The PDK used here is ASAP7 with modified .lib files: the timing, capacitance and power values were changed, while the .lef, .gds and wire RC files are unchanged. All results below are for the modified .lib, and differ from what the original PDK gives.

<file path="config.mk">
export PLATFORM = asap7
export DESIGN_NAME = clock_time_driver
export DESIGN_NICKNAME = d
export VERILOG_FILES = /design/src/rtl/clock_pkg.sv /design/src/rtl/switch_debounce.sv /design/src/rtl/clock_time_driver.sv
export SDC_FILE = /design/constraint.sdc
export NUM_CORES = 1
export LEC_CHECK = 0
export BC_NLDM_LIB_FILES = /design/modified/asap7sc7p5t_AO_RVT_FF_nldm_211120.lib /design/modified/asap7sc7p5t_INVBUF_RVT_FF_nldm_220122.lib /design/modified/asap7sc7p5t_OA_RVT_FF_nldm_211120.lib /design/modified/asap7sc7p5t_SIMPLE_RVT_FF_nldm_211120.lib /design/modified/asap7sc7p5t_SEQ_RVT_FF_nldm_220123.lib
export BUFFER_PORTS_ARGS = -buffer_cell BUFx3_ASAP7_75t_R
export CORE_UTILIZATION = 57
export CORNER = BC
export DETAILED_ROUTE_END_ITERATION = 8
export PLACE_DENSITY = 0.83
export SYNTH_ARGS = -nofsm -noshare
export SYNTH_HDL_FRONTEND = slang
export SYNTH_HIERARCHICAL = 1
export SYNTH_MINIMUM_KEEP_SIZE = 0
export SYNTH_SLANG_ARGS = --single-unit
</file>
<file path="constraint.sdc">
# times in ps, capacitances in fF
create_clock -name clk -period 283 [get_ports clk]
set_input_delay 28.3 -clock clk [delete_from_list [all_inputs] [get_ports clk]]
set_output_delay 28.3 -clock clk [all_outputs]
set_load 1 [all_outputs]
</file>
<file path="src/rtl/clock_pkg.sv">
// Shared types and 7-segment encoding for the board time-of-day clock.
package clock_pkg;

  typedef logic [3:0] bcd_t;
  typedef logic [6:0] seg_t;

  typedef struct packed {
    bcd_t h10;
    bcd_t h1;
    bcd_t m10;
    bcd_t m1;
    bcd_t s10;
    bcd_t s1;
  } tod_t;

  // Active-low segments, bit0=a .. bit6=g
  localparam seg_t SEG_DIGIT [0:9] = '{7'h40, 7'h79, 7'h24, 7'h30, 7'h19,
                                       7'h12, 7'h02, 7'h78, 7'h00, 7'h10};
  localparam seg_t SEG_BLANK = 7'h7F;

  localparam bcd_t UNITS_MAX    = 4'd9;
  localparam bcd_t SEC_TENS_MAX = 4'd5;
  localparam bcd_t MIN_TENS_MAX = 4'd5;
  localparam bcd_t HR_TENS_MAX  = 4'd2;
  localparam bcd_t HR_UNITS_TOP = 4'd3;

  function automatic seg_t seg_encode(input bcd_t d);
    seg_t s;
    s = SEG_BLANK;
    for (int i = 0; i < 10; i++)
      if (d == bcd_t'(i)) s = SEG_DIGIT[i];
    return s;
  endfunction

endpackage

</file>
<file path="src/rtl/switch_debounce.sv">
// Two-flop synchronizer followed by a stable-count debouncer for one switch.
module switch_debounce #(
  parameter int DEB_CYCLES = 500000
) (
  input  logic clk,
  input  logic rst_i,
  input  logic sw_i,
  output logic level_o
);

  localparam int CW = $clog2(DEB_CYCLES + 1);

  logic          sync1_q, sync2_q;
  logic          level_q, level_d;
  logic [CW-1:0] cnt_q, cnt_d;

  // Count samples that disagree with the accepted level; any agreeing sample restarts.
  always_comb begin
    level_d = level_q;
    cnt_d   = '0;
    if (sync2_q != level_q) begin
      if (cnt_q == CW'(DEB_CYCLES - 1)) level_d = sync2_q;
      else                              cnt_d   = cnt_q + CW'(1);
    end
  end

  always_ff @(posedge clk) begin
    if (rst_i) begin
      sync1_q <= 1'b0;
      sync2_q <= 1'b0;
      level_q <= 1'b0;
      cnt_q   <= '0;
    end else begin
      sync1_q <= sw_i;
      sync2_q <= sync1_q;
      level_q <= level_d;
      cnt_q   <= cnt_d;
    end
  end

  assign level_o = level_q;

endmodule

</file>
<file path="src/rtl/clock_time_driver.sv">
// BCD HH:MM:SS time-of-day core with switch-driven minute setting and direct 7-seg drive.
module clock_time_driver
  import clock_pkg::*;
#(
  parameter int CLK_HZ     = 50000000,
  parameter int DEB_CYCLES = 500000
) (
  input  logic       clk,
  input  logic       RST,
  input  logic [1:0] SW,
  output logic [6:0] SEG1,
  output logic [6:0] SEG2,
  output logic [6:0] SEG3,
  output logic [6:0] SEG4,
  output logic [6:0] SEG5,
  output logic [6:0] SEG6,
  output logic       sec_pulse
);

  localparam int PW = $clog2(CLK_HZ);

  logic          set_mode, inc_lvl, inc_prev_q, inc, tick;
  logic [PW-1:0] pre_q, pre_d;
  tod_t          tod_q, tod_d;
  logic [5:0][6:0] seg_q, seg_d;
  logic          pulse_q;

  switch_debounce #(.DEB_CYCLES(DEB_CYCLES)) u_db_set (
    .clk(clk), .rst_i(RST), .sw_i(SW[0]), .level_o(set_mode)
  );

  switch_debounce #(.DEB_CYCLES(DEB_CYCLES)) u_db_inc (
    .clk(clk), .rst_i(RST), .sw_i(SW[1]), .level_o(inc_lvl)
  );

  function automatic tod_t inc_hour(input tod_t t);
    tod_t r;
    r = t;
    if (t.h10 == HR_TENS_MAX && t.h1 == HR_UNITS_TOP) begin
      r.h10 = '0;
      r.h1  = '0;
    end else if (t.h1 == UNITS_MAX) begin
      r.h1  = '0;
      r.h10 = t.h10 + 4'd1;
    end else begin
      r.h1  = t.h1 + 4'd1;
    end
    return r;
  endfunction

  function automatic tod_t inc_min(input tod_t t);
    tod_t r;
    r = t;
    if (t.m1 == UNITS_MAX) begin
      r.m1 = '0;
      if (t.m10 == MIN_TENS_MAX) begin
        r.m10 = '0;
        r     = inc_hour(r);
      end else begin
        r.m10 = t.m10 + 4'd1;
      end
    end else begin
      r.m1 = t.m1 + 4'd1;
    end
    return r;
  endfunction

  function automatic tod_t inc_sec(input tod_t t);
    tod_t r;
    r = t;
    if (t.s1 == UNITS_MAX) begin
      r.s1 = '0;
      if (t.s10 == SEC_TENS_MAX) begin
        r.s10 = '0;
        r     = inc_min(r);
      end else begin
        r.s10 = t.s10 + 4'd1;
      end
    end else begin
      r.s1 = t.s1 + 4'd1;
    end
    return r;
  endfunction

  // Prescaler is parked at zero while setting, so leaving set mode restarts a full second.
  assign tick = !set_mode && (pre_q == PW'(CLK_HZ - 1));
  assign inc  = set_mode && inc_lvl && !inc_prev_q;

  always_comb begin
    if (set_mode || tick) pre_d = '0;
    else                  pre_d = pre_q + PW'(1);
  end

  always_comb begin
    tod_d = tod_q;
    if (set_mode) begin
      tod_d.s10 = '0;
      tod_d.s1  = '0;
      if (inc) tod_d = inc_min(tod_d);
    end else if (tick) begin
      tod_d = inc_sec(tod_q);
    end
  end

  always_comb begin
    seg_d[0] = set_mode ? SEG_BLANK : seg_encode(tod_q.s1);
    seg_d[1] = set_mode ? SEG_BLANK : seg_encode(tod_q.s10);
    seg_d[2] = seg_encode(tod_q.m1);
    seg_d[3] = seg_encode(tod_q.m10);
    seg_d[4] = seg_encode(tod_q.h1);
    seg_d[5] = seg_encode(tod_q.h10);
  end

  always_ff @(posedge clk) begin
    if (RST) begin
      pre_q      <= '0;
      tod_q      <= '0;
      inc_prev_q <= 1'b0;
      pulse_q    <= 1'b0;
      seg_q      <= {6{SEG_DIGIT[0]}};
    end else begin
      pre_q      <= pre_d;
      tod_q      <= tod_d;
      inc_prev_q <= inc_lvl;
      pulse_q    <= tick;
      seg_q      <= seg_d;
    end
  end

  assign SEG1      = seg_q[0];
  assign SEG2      = seg_q[1];
  assign SEG3      = seg_q[2];
  assign SEG4      = seg_q[3];
  assign SEG5      = seg_q[4];
  assign SEG6      = seg_q[5];
  assign sec_pulse = pulse_q;

endmodule

</file>
<file path="asap7_excerpts/config.mk">
# Some lines of asap7/config.mk
# The design's config.mk overrides what is set with ?=.
export DONT_USE_CELLS          = *x1p*_ASAP7* *xp*_ASAP7*
export DONT_USE_CELLS          += SDF* ICG*
export PLACE_DENSITY ?= 0.60
export MIN_ROUTING_LAYER       ?= M2
export MIN_CLK_ROUTING_LAYER   ?= M4
export MAX_ROUTING_LAYER       ?= M7
</file>
<file path="asap7_excerpts/tech.lef">
# Some lines of asap7/lef/asap7_tech_1x_201209.lef
LAYER M2
  TYPE ROUTING ;
  DIRECTION HORIZONTAL ;
  WIDTH 0.018 ;
  PITCH 0.045 0.036 ;
END M2
LAYER M3
  TYPE ROUTING ;
  DIRECTION VERTICAL ;
  PITCH 0.036 ;
  WIDTH 0.018 ;
END M3
LAYER M4
  TYPE ROUTING ;
  DIRECTION HORIZONTAL ;
  PITCH 0.048 ;
  WIDTH 0.024 ;
END M4
LAYER M5
  TYPE ROUTING ;
  DIRECTION VERTICAL ;
  PITCH 0.048 ;
  WIDTH 0.024 ;
END M5
LAYER M6
  TYPE ROUTING ;
  DIRECTION HORIZONTAL ;
  PITCH 0.064 ;
  WIDTH 0.032 ;
END M6
LAYER M7
  TYPE ROUTING ;
  DIRECTION VERTICAL ;
  PITCH 0.064 ;
  WIDTH 0.032 ;
  TYPE ROUTING ;
  DIRECTION VERTICAL ;
END M7
# Some lines of asap7/lef/asap7sc7p5t_28_R_1x_220121a.lef
SITE asap7sc7p5t
  CLASS CORE ;
  SIZE 0.054 BY 0.270 ;
END asap7sc7p5t
</file>
<file path="asap7_excerpts/setRC.tcl">
# Some lines of asap7/setRC.tcl
# kohm/um and fF/um, for estimates until the routed wires are extracted.
set_layer_rc -layer M2 -resistance 4.62311E-02 -capacitance 1.84542E-01
set_layer_rc -layer M3 -resistance 3.63251E-02 -capacitance 1.53955E-01
set_layer_rc -layer M4 -resistance 2.03083E-02 -capacitance 1.89434E-01
set_layer_rc -layer M5 -resistance 1.93005E-02 -capacitance 1.71593E-01
set_layer_rc -layer M6 -resistance 1.18619E-02 -capacitance 1.76146E-01
set_layer_rc -layer M7 -resistance 1.25311E-02 -capacitance 1.47030E-01
set_wire_rc -signal -resistance 3.23151E-02 -capacitance 1.73323E-01
set_wire_rc -clock -resistance 5.13971E-02 -capacitance 1.44549E-01
</file>
<file path="asap7_excerpts/modified/cells.lib">
/* Modified .lib (not the original ASAP7 values) */
/* Excerpt of the modified library that the flow read. It holds, for a selection of cell families,
   the type with the most total area after synthesis. Some cells of the worst setup path after
   synthesis are included. Some of that path's arcs have their delay table, with only the index
   points near the path's slews and loads. Further tables are examples, with their first few index
   points only. All files have the units and conditions of the first. Other cells, attributes and
   tables are omitted. */
/* /design/modified/asap7sc7p5t_AO_RVT_FF_nldm_211120.lib (modified) */
library (asap7sc7p5t_AO_RVT_FF_nldm_211120) {
  delay_model : table_lookup;
  capacitive_load_unit (1,ff);
  leakage_power_unit : "1pW";
  time_unit : "1ps";
  voltage_unit : "1V";
  input_threshold_pct_fall : 50;
  input_threshold_pct_rise : 50;
  nom_voltage : 0.77;
  output_threshold_pct_fall : 50;
  output_threshold_pct_rise : 50;
  slew_lower_threshold_pct_fall : 10;
  slew_lower_threshold_pct_rise : 10;
  slew_upper_threshold_pct_fall : 90;
  slew_upper_threshold_pct_rise : 90;
  lu_table_template (delay_template_7x7_x1) {
    variable_1 : input_net_transition;
    variable_2 : total_output_net_capacitance;
  }
  cell (AO21x1_ASAP7_75t_R) {
    area : 0.08748;
    leakage_power () {
      value : 33.6262;
    }
    pin (Y) {
      direction : output;
      function : "(A1 * A2) + (B)";
      max_capacitance : 46.08;
      timing () {
        related_pin : "A1";
        timing_sense : positive_unate;
        timing_type : combinational;
        cell_rise (delay_template_7x7_x1) {
          index_1 ("5, 10");
          index_2 ("0.72, 1.44");
          values ( \
            "8.73691, 10.3487", \
            "9.35901, 10.9734" \
          );
        }
      }
    }
    pin (A1) {
      direction : input;
      capacitance : 0.638608;
      rise_capacitance : 0.638608;
      fall_capacitance : 0.629945;
    }
    pin (A2) {
      direction : input;
      capacitance : 0.653198;
      rise_capacitance : 0.653198;
      fall_capacitance : 0.653021;
    }
    pin (B) {
      direction : input;
      capacitance : 0.653497;
      rise_capacitance : 0.645623;
      fall_capacitance : 0.653497;
    }
  }
}
/* /design/modified/asap7sc7p5t_INVBUF_RVT_FF_nldm_220122.lib (modified) */
library (asap7sc7p5t_INVBUF_RVT_FF_nldm_211120) {
  lu_table_template (delay_template_7x7_x1) {
    variable_1 : input_net_transition;
    variable_2 : total_output_net_capacitance;
  }
  power_lut_template (power_template_7x7_x1) {
    variable_1 : input_transition_time;
    variable_2 : total_output_net_capacitance;
  }
  cell (BUFx2_ASAP7_75t_R) {
    area : 0.0729;
    leakage_power () {
      value : 75.6714;
    }
    pin (Y) {
      direction : output;
      function : "A";
      max_capacitance : 92.16;
      timing () {
        related_pin : "A";
        timing_sense : positive_unate;
        timing_type : combinational;
        cell_rise (delay_template_7x7_x1) {
          index_1 ("5, 10, 20");
          index_2 ("1.44, 2.88, 5.76");
          values ( \
            "14.5013, 17.1148, 21.749", \
            "16.2437, 18.8505, 23.4876", \
            "19.3317, 21.9222, 26.5475" \
          );
        }
      }
    }
    pin (A) {
      direction : input;
      capacitance : 0.779007;
      rise_capacitance : 0.779007;
      fall_capacitance : 0.778553;
    }
  }
  cell (INVx1_ASAP7_75t_R) {
    area : 0.04374;
    leakage_power () {
      value : 20.8744;
    }
    pin (Y) {
      direction : output;
      function : "!A";
      max_capacitance : 46.08;
      timing () {
        related_pin : "A";
        timing_sense : negative_unate;
        timing_type : combinational;
        cell_fall (delay_template_7x7_x1) {
          index_1 ("10, 20");
          index_2 ("5.76, 11.52, 23.04");
          values ( \
            "18.3341, 31.8808, 58.9727", \
            "21.6742, 35.1241, 62.2565" \
          );
        }
      }
      internal_power () {
        related_pin : "A";
        rise_power (power_template_7x7_x1) {
          index_1 ("5, 10, 20");
          index_2 ("0.72, 1.44");
          values ( \
            "0.106158, 0.109332", \
            "0.102211, 0.104122", \
            "0.10359, 0.104336" \
          );
        }
      }
    }
    pin (A) {
      direction : input;
      capacitance : 0.916179;
      rise_capacitance : 0.916129;
      fall_capacitance : 0.916179;
    }
  }
}
/* /design/modified/asap7sc7p5t_OA_RVT_FF_nldm_211120.lib (modified) */
library (asap7sc7p5t_OA_RVT_FF_nldm_211120) {
  lu_table_template (delay_template_7x7_x1) {
    variable_1 : input_net_transition;
    variable_2 : total_output_net_capacitance;
  }
  cell (OA21x2_ASAP7_75t_R) {
    area : 0.10206;
    leakage_power () {
      value : 85.243;
    }
    pin (Y) {
      direction : output;
      function : "(A1 * B) + (A2 * B)";
      max_capacitance : 92.16;
    }
    pin (A1) {
      direction : input;
      capacitance : 0.599806;
      rise_capacitance : 0.591816;
      fall_capacitance : 0.599806;
    }
    pin (A2) {
      direction : input;
      capacitance : 0.629035;
      rise_capacitance : 0.629035;
      fall_capacitance : 0.628968;
    }
    pin (B) {
      direction : input;
      capacitance : 0.617231;
      rise_capacitance : 0.617231;
      fall_capacitance : 0.610374;
    }
  }
  cell (OAI21x1_ASAP7_75t_R) {
    area : 0.11664;
    pin (Y) {
      direction : output;
      function : "(!A1 * !A2) + (!B)";
      max_capacitance : 46.08;
      timing () {
        related_pin : "A1";
        timing_sense : negative_unate;
        timing_type : combinational;
        cell_rise (delay_template_7x7_x1) {
          index_1 ("20, 40");
          index_2 ("2.88, 5.76, 11.52");
          values ( \
            "19.5737, 27.614, 43.4738", \
            "25.2928, 34.6958, 50.6259" \
          );
        }
      }
    }
    pin (A1) {
      direction : input;
      capacitance : 1.20203;
      rise_capacitance : 1.20203;
      fall_capacitance : 1.18817;
    }
    pin (A2) {
      direction : input;
      capacitance : 1.04655;
      rise_capacitance : 1.04528;
      fall_capacitance : 1.04655;
    }
    pin (B) {
      direction : input;
      capacitance : 1.33752;
      rise_capacitance : 1.33692;
      fall_capacitance : 1.33752;
    }
  }
}
/* /design/modified/asap7sc7p5t_SIMPLE_RVT_FF_nldm_211120.lib (modified) */
library (asap7sc7p5t_SIMPLE_RVT_FF_nldm_250407) {
  lu_table_template (delay_template_7x7) {
    variable_1 : input_net_transition;
    variable_2 : total_output_net_capacitance;
  }
  power_lut_template (power_template_7x7) {
    variable_1 : input_transition_time;
    variable_2 : total_output_net_capacitance;
  }
  cell (AND3x1_ASAP7_75t_R) {
    area : 0.08748;
    cell_leakage_power : 53.5203;
    leakage_power () {
      value : 53.5203;
    }
    pin (Y) {
      direction : output;
      function : "(A * B * C)";
      max_capacitance : 46.08;
      internal_power () {
        related_pin : "C";
        rise_power (power_template_7x7) {
          index_1 ("5, 10");
          index_2 ("0.72, 1.44");
          values ( \
            "0.271594, 0.278969", \
            "0.263585, 0.270881" \
          );
        }
      }
    }
    pin (A) {
      direction : input;
      capacitance : 0.783986;
      rise_capacitance : 0.782906;
      fall_capacitance : 0.783986;
    }
    pin (B) {
      direction : input;
      capacitance : 0.734936;
      rise_capacitance : 0.734936;
      fall_capacitance : 0.721531;
    }
    pin (C) {
      direction : input;
      capacitance : 0.7745;
      rise_capacitance : 0.7745;
      fall_capacitance : 0.760174;
    }
  }
  cell (AND5x1_ASAP7_75t_R) {
    area : 0.11664;
    pin (Y) {
      direction : output;
      function : "(A * B * C * D * E)";
      max_capacitance : 368.64;
      timing () {
        related_pin : "A";
        timing_sense : positive_unate;
        timing_type : combinational;
        cell_rise (delay_template_7x7) {
          index_1 ("20, 40");
          index_2 ("5.76, 11.52");
          values ( \
            "44.056, 60.6306", \
            "48.4969, 65.1247" \
          );
        }
      }
    }
    pin (A) {
      direction : input;
      capacitance : 0.678937;
      rise_capacitance : 0.676697;
      fall_capacitance : 0.678937;
    }
    pin (B) {
      direction : input;
      capacitance : 0.625247;
      rise_capacitance : 0.625247;
      fall_capacitance : 0.61309;
    }
    pin (C) {
      direction : input;
      capacitance : 0.623551;
      rise_capacitance : 0.623551;
      fall_capacitance : 0.61031;
    }
    pin (D) {
      direction : input;
      capacitance : 0.623165;
      rise_capacitance : 0.623165;
      fall_capacitance : 0.609198;
    }
    pin (E) {
      direction : input;
      capacitance : 0.672486;
      rise_capacitance : 0.672486;
      fall_capacitance : 0.657476;
    }
  }
  cell (NAND2x1_ASAP7_75t_R) {
    area : 0.08748;
    cell_leakage_power : 66.4507;
    leakage_power () {
      value : 66.4507;
    }
    pin (Y) {
      direction : output;
      function : "(!A) + (!B)";
      max_capacitance : 46.08;
    }
    pin (A) {
      direction : input;
      capacitance : 1.45662;
      rise_capacitance : 1.45662;
      fall_capacitance : 1.41117;
    }
    pin (B) {
      direction : input;
      capacitance : 1.45874;
      rise_capacitance : 1.45657;
      fall_capacitance : 1.45874;
    }
  }
  cell (NAND3x2_ASAP7_75t_R) {
    area : 0.2916;
    pin (Y) {
      direction : output;
      function : "(!A) + (!B) + (!C)";
      max_capacitance : 92.16;
      timing () {
        related_pin : "A";
        timing_sense : negative_unate;
        timing_type : combinational;
        cell_fall (delay_template_7x7) {
          index_1 ("40, 80");
          index_2 ("2.88, 5.76, 11.52");
          values ( \
            "13.1928, 18.3539, 26.5038", \
            "15.4377, 22.2771, 33.1365" \
          );
        }
      }
    }
    pin (A) {
      direction : input;
      capacitance : 3.90299;
      rise_capacitance : 3.8893;
      fall_capacitance : 3.90299;
    }
    pin (B) {
      direction : input;
      capacitance : 3.80827;
      rise_capacitance : 3.80827;
      fall_capacitance : 3.68708;
    }
    pin (C) {
      direction : input;
      capacitance : 3.53336;
      rise_capacitance : 3.53336;
      fall_capacitance : 3.40204;
    }
  }
  cell (NOR2x1_ASAP7_75t_R) {
    area : 0.08748;
    cell_leakage_power : 33.0285;
    leakage_power () {
      value : 33.0285;
    }
    pin (Y) {
      direction : output;
      function : "(!A * !B)";
      max_capacitance : 46.08;
      timing () {
        related_pin : "A";
        timing_sense : negative_unate;
        timing_type : combinational;
        cell_rise (delay_template_7x7) {
          index_1 ("5, 10");
          index_2 ("0.72, 1.44, 2.88");
          values ( \
            "6.38392, 8.16131, 11.6376", \
            "7.53061, 9.36473, 12.8585" \
          );
        }
      }
    }
    pin (A) {
      direction : input;
      capacitance : 1.07855;
      rise_capacitance : 1.04222;
      fall_capacitance : 1.07855;
    }
    pin (B) {
      direction : input;
      capacitance : 1.09315;
      rise_capacitance : 1.09315;
      fall_capacitance : 1.09121;
    }
  }
  cell (OR3x1_ASAP7_75t_R) {
    area : 0.08748;
    cell_leakage_power : 48.0524;
    leakage_power () {
      value : 48.0524;
    }
    pin (Y) {
      direction : output;
      function : "(A) + (B) + (C)";
      max_capacitance : 46.08;
    }
    pin (A) {
      direction : input;
      capacitance : 0.751749;
      rise_capacitance : 0.751749;
      fall_capacitance : 0.750337;
    }
    pin (B) {
      direction : input;
      capacitance : 0.705165;
      rise_capacitance : 0.691679;
      fall_capacitance : 0.705165;
    }
    pin (C) {
      direction : input;
      capacitance : 0.743208;
      rise_capacitance : 0.728137;
      fall_capacitance : 0.743208;
    }
  }
  cell (OR4x2_ASAP7_75t_R) {
    area : 0.11664;
    pin (Y) {
      direction : output;
      function : "(A) + (B) + (C) + (D)";
      max_capacitance : 92.16;
      timing () {
        related_pin : "B";
        timing_sense : positive_unate;
        timing_type : combinational;
        cell_rise (delay_template_7x7) {
          index_1 ("10, 20");
          index_2 ("1.44, 2.88, 5.76");
          values ( \
            "10.2825, 11.9599, 14.9909", \
            "12.2715, 13.9604, 16.9939" \
          );
        }
      }
    }
    pin (A) {
      direction : input;
      capacitance : 0.755496;
      rise_capacitance : 0.755496;
      fall_capacitance : 0.754176;
    }
    pin (B) {
      direction : input;
      capacitance : 0.706066;
      rise_capacitance : 0.692614;
      fall_capacitance : 0.706066;
    }
    pin (C) {
      direction : input;
      capacitance : 0.703435;
      rise_capacitance : 0.68941;
      fall_capacitance : 0.703435;
    }
    pin (D) {
      direction : input;
      capacitance : 0.724172;
      rise_capacitance : 0.708415;
      fall_capacitance : 0.724172;
    }
  }
  cell (XNOR2x2_ASAP7_75t_R) {
    area : 0.16038;
    cell_leakage_power : 108.055;
    leakage_power () {
      value : 108.055;
    }
    pin (Y) {
      direction : output;
      function : "(A * B) + (!A * !B)";
      max_capacitance : 92.16;
      timing () {
        related_pin : "A";
        timing_sense : non_unate;
        timing_type : combinational;
        cell_rise (delay_template_7x7) {
          index_1 ("5, 10, 20");
          index_2 ("1.44, 2.88, 5.76");
          values ( \
            "15.5515, 17.252, 20.3051", \
            "16.418, 18.1226, 21.1727", \
            "17.9347, 19.6371, 22.695" \
          );
        }
      }
    }
    pin (A) {
      direction : input;
      capacitance : 1.28787;
      rise_capacitance : 1.28024;
      fall_capacitance : 1.28787;
    }
    pin (B) {
      direction : input;
      capacitance : 1.20706;
      rise_capacitance : 1.20706;
      fall_capacitance : 1.09268;
    }
  }
}
/* /design/modified/asap7sc7p5t_SEQ_RVT_FF_nldm_220123.lib (modified) */
library (asap7sc7p5t_SEQ_RVT_FF_nldm_220123) {
  lu_table_template (delay_template_7x7) {
    variable_1 : input_net_transition;
    variable_2 : total_output_net_capacitance;
  }
  power_lut_template (passive_power_template_7x1) {
    variable_1 : input_transition_time;
  }
  cell (DFFHQNx1_ASAP7_75t_R) {
    area : 0.2916;
    leakage_power () {
      value : 63.2932;
    }
    pin (QN) {
      direction : output;
      function : "IQN";
      max_capacitance : 46.08;
      timing () {
        related_pin : "CLK";
        timing_sense : non_unate;
        timing_type : rising_edge;
        cell_rise (delay_template_7x7) {
          index_1 ("5, 10");
          index_2 ("0.72, 1.44, 2.88, 5.76");
          values ( \
            "27.0039, 29.669, 34.0263, 41.3196", \
            "28.2622, 30.8954, 35.2578, 42.5674" \
          );
        }
      }
    }
    pin (CLK) {
      direction : input;
      capacitance : 0.673393;
      rise_capacitance : 0.667509;
      fall_capacitance : 0.673393;
      internal_power () {
        when : "(!D * !QN)";
        fall_power (passive_power_template_7x1) {
          index_1 ("5, 10");
          values ( \
            "0.525555, 0.521313" \
          );
        }
      }
    }
    pin (D) {
      direction : input;
      capacitance : 0.801542;
      rise_capacitance : 0.801542;
      fall_capacitance : 0.79884;
    }
    ff (IQN,IQNN) {
      clocked_on : "CLK";
      next_state : "!D";
    }
  }
}
</file>
The following results are with the modified .lib, not the original.
---- Yosys cells after proc, flatten, opt, wreduce, memory -nomap -nowiden ----
Cells that the tools add are included.
word-level totals
  memory bits (read-only) ................. 0
  logic and storage cells ................. 228
  memories kept ........................... 0
  input bits .............................. 4
  output and inout port bits .............. 43
  bits in latches ......................... 0
  bits in writable memories ............... 0
  flip-flop bits (word level) ............. 138
operators by class
  reductions and logical operators ........ 40
  equality and inequality tests ........... 60
  bitwise operators ....................... 2
  order comparisons ....................... 0
  div/mod/pow operators ................... 0
  shifts and indexed selects .............. 0
  multiply operators ...................... 0
  muxes and demuxes ....................... 76
  add/subtract/negate cells ............... 9
operator list
  operator                 count
  $mux W7                  54
  $eq A4 B3 Y1 const B     24
  $mux W24                 3
  $eq A4 B2 Y1 const B     12
  $eq A4 B4 Y1 const B     12
  $mux W6                  8
  $add A19 B1 Y19 const B  2
  $eq A19 B19 Y1 const B   2
  $reduce_or A8 Y1         4
  $add A26 B1 Y26 const B  1
  $eq A26 B26 Y1 const B   1
  $add A4 B1 Y4 const B    6
  $eq A4 B1 Y1 const B     6
  $logic_not A4 Y1         6
  $mux W4                  6
  $reduce_or A6 Y1         4
  $mux W20                 1
  $reduce_or A3 Y1         6
  $mux W16                 1
  $mux W8                  2
  $reduce_or A4 Y1         4
  $mux W12                 1
  $reduce_and A2 Y1        3
  $reduce_bool A2 Y1       3
  other kinds (8)          15

---- Logic depth before layout (Yosys ltp) ----
  depth after elaboration ................. 12
  depth in mapped cells ................... 8
  gate-level depth less buffers ........... 7

---- By module ----
The synthesis kept the hierarchy.
modules (own cells, without submodules)
  module                       area each (um^2)  sequential area each (um^2)  times used  cells each
  clock_time_driver            70.392            27.410                       1           572
  switch_debounce at u_db_set  15.528            6.415                        1           110
  switch_debounce at u_db_inc  14.420            6.415                        1           99

---- Worst setup path before layout ----
No wires, ideal clock.
  path type ............................... register to register
  start point ............................. register u_db_set.level_q, in the netlist u_db_set/level_o
  end point ............................... register tod_q[19] (netlist bit)
  setup slack ............................. 50.7 ps
  clock period less this slack ............ 232.3 ps
  path buffers ............................ 0
  setup time .............................. 11.8 ps
  stages on the path, launching flop included .. 8
  required time ........................... 271.2 ps
  arrival ................................. 220.5 ps
  cell sequence ........................... DFFHQNx1 > INVx1 > INVx2 > AND5x1 > NAND3x2 > OAI21x1 > AND5x1 > OR4x2
between the ends
  cells in the longest elaborated chain, start to end .. 4
  elaborated cells between the ends (all ways) .. 10
  classes of those cells .................. 1 x eq/ne; 1 x mux; 8 x reduce/logical
RTL lines
  item                                                                        RTL line                                          RTL
  start, declared                                                             switch_debounce.sv:14                             logic level_q, level_d;
  start signal, assigned                                                      switch_debounce.sv:36                             level_q <= level_d;
  $logic_and A1 B1 Y1 / $logic_not A1 Y1 (equally long branches)              clock_time_driver.sv:87, clock_time_driver.sv:86
  $logic_and A1 B1 Y1 (on tied branches)                                      clock_time_driver.sv:87, clock_time_driver.sv:86
  $ne A2 B2 Y1 (no source line) / $reduce_bool A2 Y1 (equally long branches)  -
  $reduce_and A4 Y1 (no source line)                                          -
  end signal, assigned                                                        clock_time_driver.sv:123                          tod_q <= tod_d;
  end, declared                                                               clock_time_driver.sv:24                           tod_t tod_q, tod_d;
Several ways; a longest one is shown, not always the timed one.
A chain may end at the register's enable or synchronous reset.

---- Worst setup path after layout ----
Ends and elaborated chain as after synthesis.

---- Cells and area after synthesis, for the excerpt's cell types ----
instances and area
  cell type         count  area (um^2)
  DFFHQNx1          138    40.241
  AND3x1            56     4.899
  INVx1             100    4.374
  AO21x1            45     3.937
  NAND2x1           42     3.674
  OA21x2            36     3.674
  OR3x1             38     3.324
  NOR2x1            37     3.237
  XNOR2x2           17     2.726
  OAI21x1           23     2.683
  BUFx2             24     1.750
  NAND3x2           2      0.583
  OR4x2             5      0.583
  AND5x1            4      0.467
  other types (29)  214    24.188
  total             781    100.340

---- Worst setup path after synthesis, arc by arc ----
No wires, ideal clock.
start of the path
  path type ............................... register to register
  launch clock arrival .................... 0.0 ps
arcs
  cell type  timing arc  edge in and out  input slew (ps)  fanout  load capacitance (fF)  cell delay (ps)  arrival at the output (ps)
  DFFHQNx1   CLK->QN     rise->rise       0.0              2       2.01                   30.2             30.2
  INVx1      A->Y        rise->fall       16.6             6       6.56                   22.4             52.6
  INVx2      A->Y        fall->rise       35.0             8       7.50                   22.9             75.5
  AND5x1     A->Y        rise->rise       30.0             3       5.46                   45.4             120.9
  NAND3x2    A->Y        rise->fall       41.1             8       5.84                   18.6             139.5
  OAI21x1    A1->Y       fall->rise       26.9             10      7.42                   34.6             174.1
  AND5x1     C->Y        rise->rise       54.7             1       0.69                   36.1             210.2
  OR4x2      B->Y        rise->rise       13.5             1       0.80                   10.2             220.5
end of the path
  arrival ................................. 220.5 ps
  required time ........................... 271.2 ps
  setup slack ............................. 50.7 ps

The following results are with the modified .lib, not the original.
==> impl_metrics.py <==
metrics = {
    "final_layout": {
        "finalNonFillerCells": 925,
        "final_area_um2": 110,
        "antennaDiodeCount": 0,
        "fin_util_pct": 63.9,
        "layout-drive-gt1-share_pct": 31.7,
        "area_delta_synth_final_pct": 9.23,
        "nets": 820,
    },
    "power": {
        "p_per_area_nw_per_um2": 11800,
        "swShare_pct": 31.2,
        "power_frac_seq_pct": 41.4,
        "p_leak_nw": 46.2,
        "p_int_mw": 0.887,
        "p_clk_share_pct": 56.7,
        "peakVddDrop_v": 0.00507,
        "comb_power_share_pct": 1.9,
        "p_sw_mw": 0.402,
    },
    "synth": {
        "syn-num-nets": 785,
        "synth_adder_area_share_pct": 0,
        "synth_flop_cell": "DFFHQNx1",
        "ys_seq_area_share_pct": 40.1,
        "async_flop_share_pct": 0,
        "synth_top_area_share_pct": 40.1,
        "yosysWarnings": 34,
        "syn_area_per_cell_um2": 0.128,
        "synth_cell_types": 43,
        "synth_compound_area_share_pct": 16.7,
        "syn-cell-area_um2": 100,
        "synth_common_cells": "DFFHQNx1, INVx1, AND3x1, AO21x1, AND2x2",
        "synth.most_common_cell": "DFFHQNx1",
        "synth_xor_area_share_pct": 4.81,
        "synth_area_leader_cell": "DFFHQNx1",
        "synthTopCellsByArea": "DFFHQNx1, AND3x1, INVx1",
        "yosys.area_share.simple_pct": 30.1,
        "ys_ff_latch": 138,
        "synth_comb_area_leader": "simple AND/OR/NAND/NOR gates",
        "syn-instance-count": 781,
    },
    "timing": {
        "slew_viol_final": 0,
        "max_slew_margin_pct": 60.2,
        "finalWorstSetupSlack_ps": 46.8,
        "rsz0062_at_grt": "false",
        "fin_crit_ps": 236,
        "setup_violations": 0,
        "fin_tns_setup_ps": 0,
        "fmaxAchievable_mhz": 4230,
        "hold_viol_final": 0,
        "max_slew.worst_pin.slew_ps": 127,
        "fin_crit_sh_pct": 83.5,
        "finalClockSkew_ps": 5.13,
    },
    "floorplan": {
        "die_y_um": 15.3,
        "initial_utilization_pct": 58.5,
        "ios": 47,
        "core_um2": 171,
        "rows": 48,
        "die_w_um": 15.3,
        "die_area_um2": 233,
    },
    "routing": {
        "drtIter0Drc": 214,
        "drt-vias-per-instance": 7.11,
        "wl_per_cell_um": 1.72,
        "drcViolationCount": 0,
        "postRouteWirelength_mm": 1.59,
        "final_antenna_net_count": 0,
        "first_pass_iters": 4,
        "vias": 6576,
    },
    "global_routing": {
        "grt_pass1_vias": 6187,
        "grt_overflow": 0,
        "track_usage_pct": 8.65,
        "grt_max_degree": 30,
        "grt_pass1_wl_mm": 2.69,
    },
    "place": {
        "dp_slack_ps": 51.7,
        "gp_congestion": 0.566,
        "dp_cells": 884,
        "post_dp_cell_area_um2": 104,
        "numPortBuffers": 46,
        "dp.final_hpwl_mm": 1.15,
    },
    "clock_network": {
        "cts-buffers-inserted": 17,
        "cts_buffer_depth": 2,
        "clk_pin_slew_worst_paths_ps": 16,
        "clk_latency_ps": 80,
        "cts.sinks": 138,
        "cts.htree.levels": 4,
        "cts-root-buf": "BUFx4",
        "post_cts_resized": 0,
        "cts_tree": "done",
    },
    "setup_path": {
        "worstPathMaxFanout": 10,
        "startpoint_type": "register",
        "cp.arrival_ps": 307,
        "cp.required_ps": 354,
        "endpoint_kind": "register",
        "crit_type": "reg -> reg",
    },
    "flow_run": {
        "cap_violations": 0,
    },
    "hold_path": {
        "hold_path.class": "in -> reg",
    },
    "status": {
        "status": "finished, final reports clean",
    },
}
kinds of logic (layout without fill, tap and decap cells):
| logic type | Yosys count | after routing |
|---|---|---|
| and+or+nand+nor | 315 | 315 |
| AOI/OAI and AO/OA | 154 | 154 |
| buffers and inverters | 144 | 192 |
| DFF | 138 | 138 |
| xor gates and xnor gates | 30 | 30 |
final cells by class:
| class | count | area, um2 |
|---|---|---|
| Clock inverter | 8 | 0.671 |
| Inverter | 101 | 4.43 |
| Tap cell | 96 | 2.80 |
| Sequential cell | 138 | 40.2 |
| Fill cell | 761 | 61.9 |
| Timing Repair Buffer | 59 | 5.03 |
| Multi-Input combinational cell | 499 | 51.8 |
| Clock buffer | 24 | 4.67 |
critical path, cell delays in order, from the launching register on:
cell	delay (ps)
DFFHQNx1	34
INVx1	14
INVx2	20
AND5x1	47
NAND3x2	20
OAI21x1	39
AND5x1	38
OR4x2	10
sequential cells by signal (all words and copies together), names as in the netlist, 7 cells and up:
signal,cells
SEG1,7
SEG2,7
SEG3,7
SEG4,7
SEG5,7
SEG6,7
pre_q,26
tod_q,24
u_db_inc/cnt_q,19
u_db_set/cnt_q,19
worst paths after layout:
kind | end | startpoint | cells after the start | slack (ps)
worst max-delay path | tod_q[19]$_SDFFE_PP0P_ | u_db_set/level_o$_SDFFE_PP0P_ | 7 | 47
worst max register to register | tod_q[19]$_SDFFE_PP0P_ | u_db_set/level_o$_SDFFE_PP0P_ | 7 | 47
worst min-delay path | u_db_set/sync1_q$_SDFF_PP0_ | SW[0] | 5 | 5
worst min register to register | u_db_inc/sync2_q$_SDFF_PP0_ | u_db_inc/sync1_q$_SDFF_PP0_ | 1 | 24
timing repair:
action / CTS / global route
hold endpoints to repair: 14 / 0
hold buffers: 9 / 0
setup buffers: 0 / 0
per-stage QoR:
step,total power [mW],hold slack [ps]
after global routing,1.32,2.58
final,1.29,5.39
after global placement,0.574,27.5
after floorplan,0.571,25.4
after detailed placement,0.574,27.9
after CTS,1.29,4.26
metal layers:
metal	wire, um	share of wire, %	GRT usage (%)
M7	0	0	0
M6	0	0	0
M5	33	2.1	2.47
M4	127	8.0	2.47
M3	856	54	18.6
M2	576	36	18.3
power groups by stage:
stage	clock network [mW]	registers [mW]	logic, mW
after floorplan	0	0.552	0.0197
after global placement	0	0.552	0.0220
after detailed placement	0	0.552	0.0222
after CTS	0.736	0.533	0.0249
after global routing	0.758	0.533	0.0259
final	0.730	0.533	0.0248
layout by cell type (no fill, tap or decap), types with 10 or more instances in the layout:
cell      count
AO21x1       45
XOR2x2       12
XNOR2x2      17
OA21x2       36
DFFHQNx1    138
OR3x1        38
OAI21x1      23
NOR2x1       37
AOI21x1      18
AND2x2       43
OA211x2      17
BUFx3        50
OR2x2        24
OR5x1        16
INVx1       100
NAND2x1      42
AND3x1       56
BUFx10       16
OR4x1        25
BUFx2        10
(Power assumes the default switching activity.)
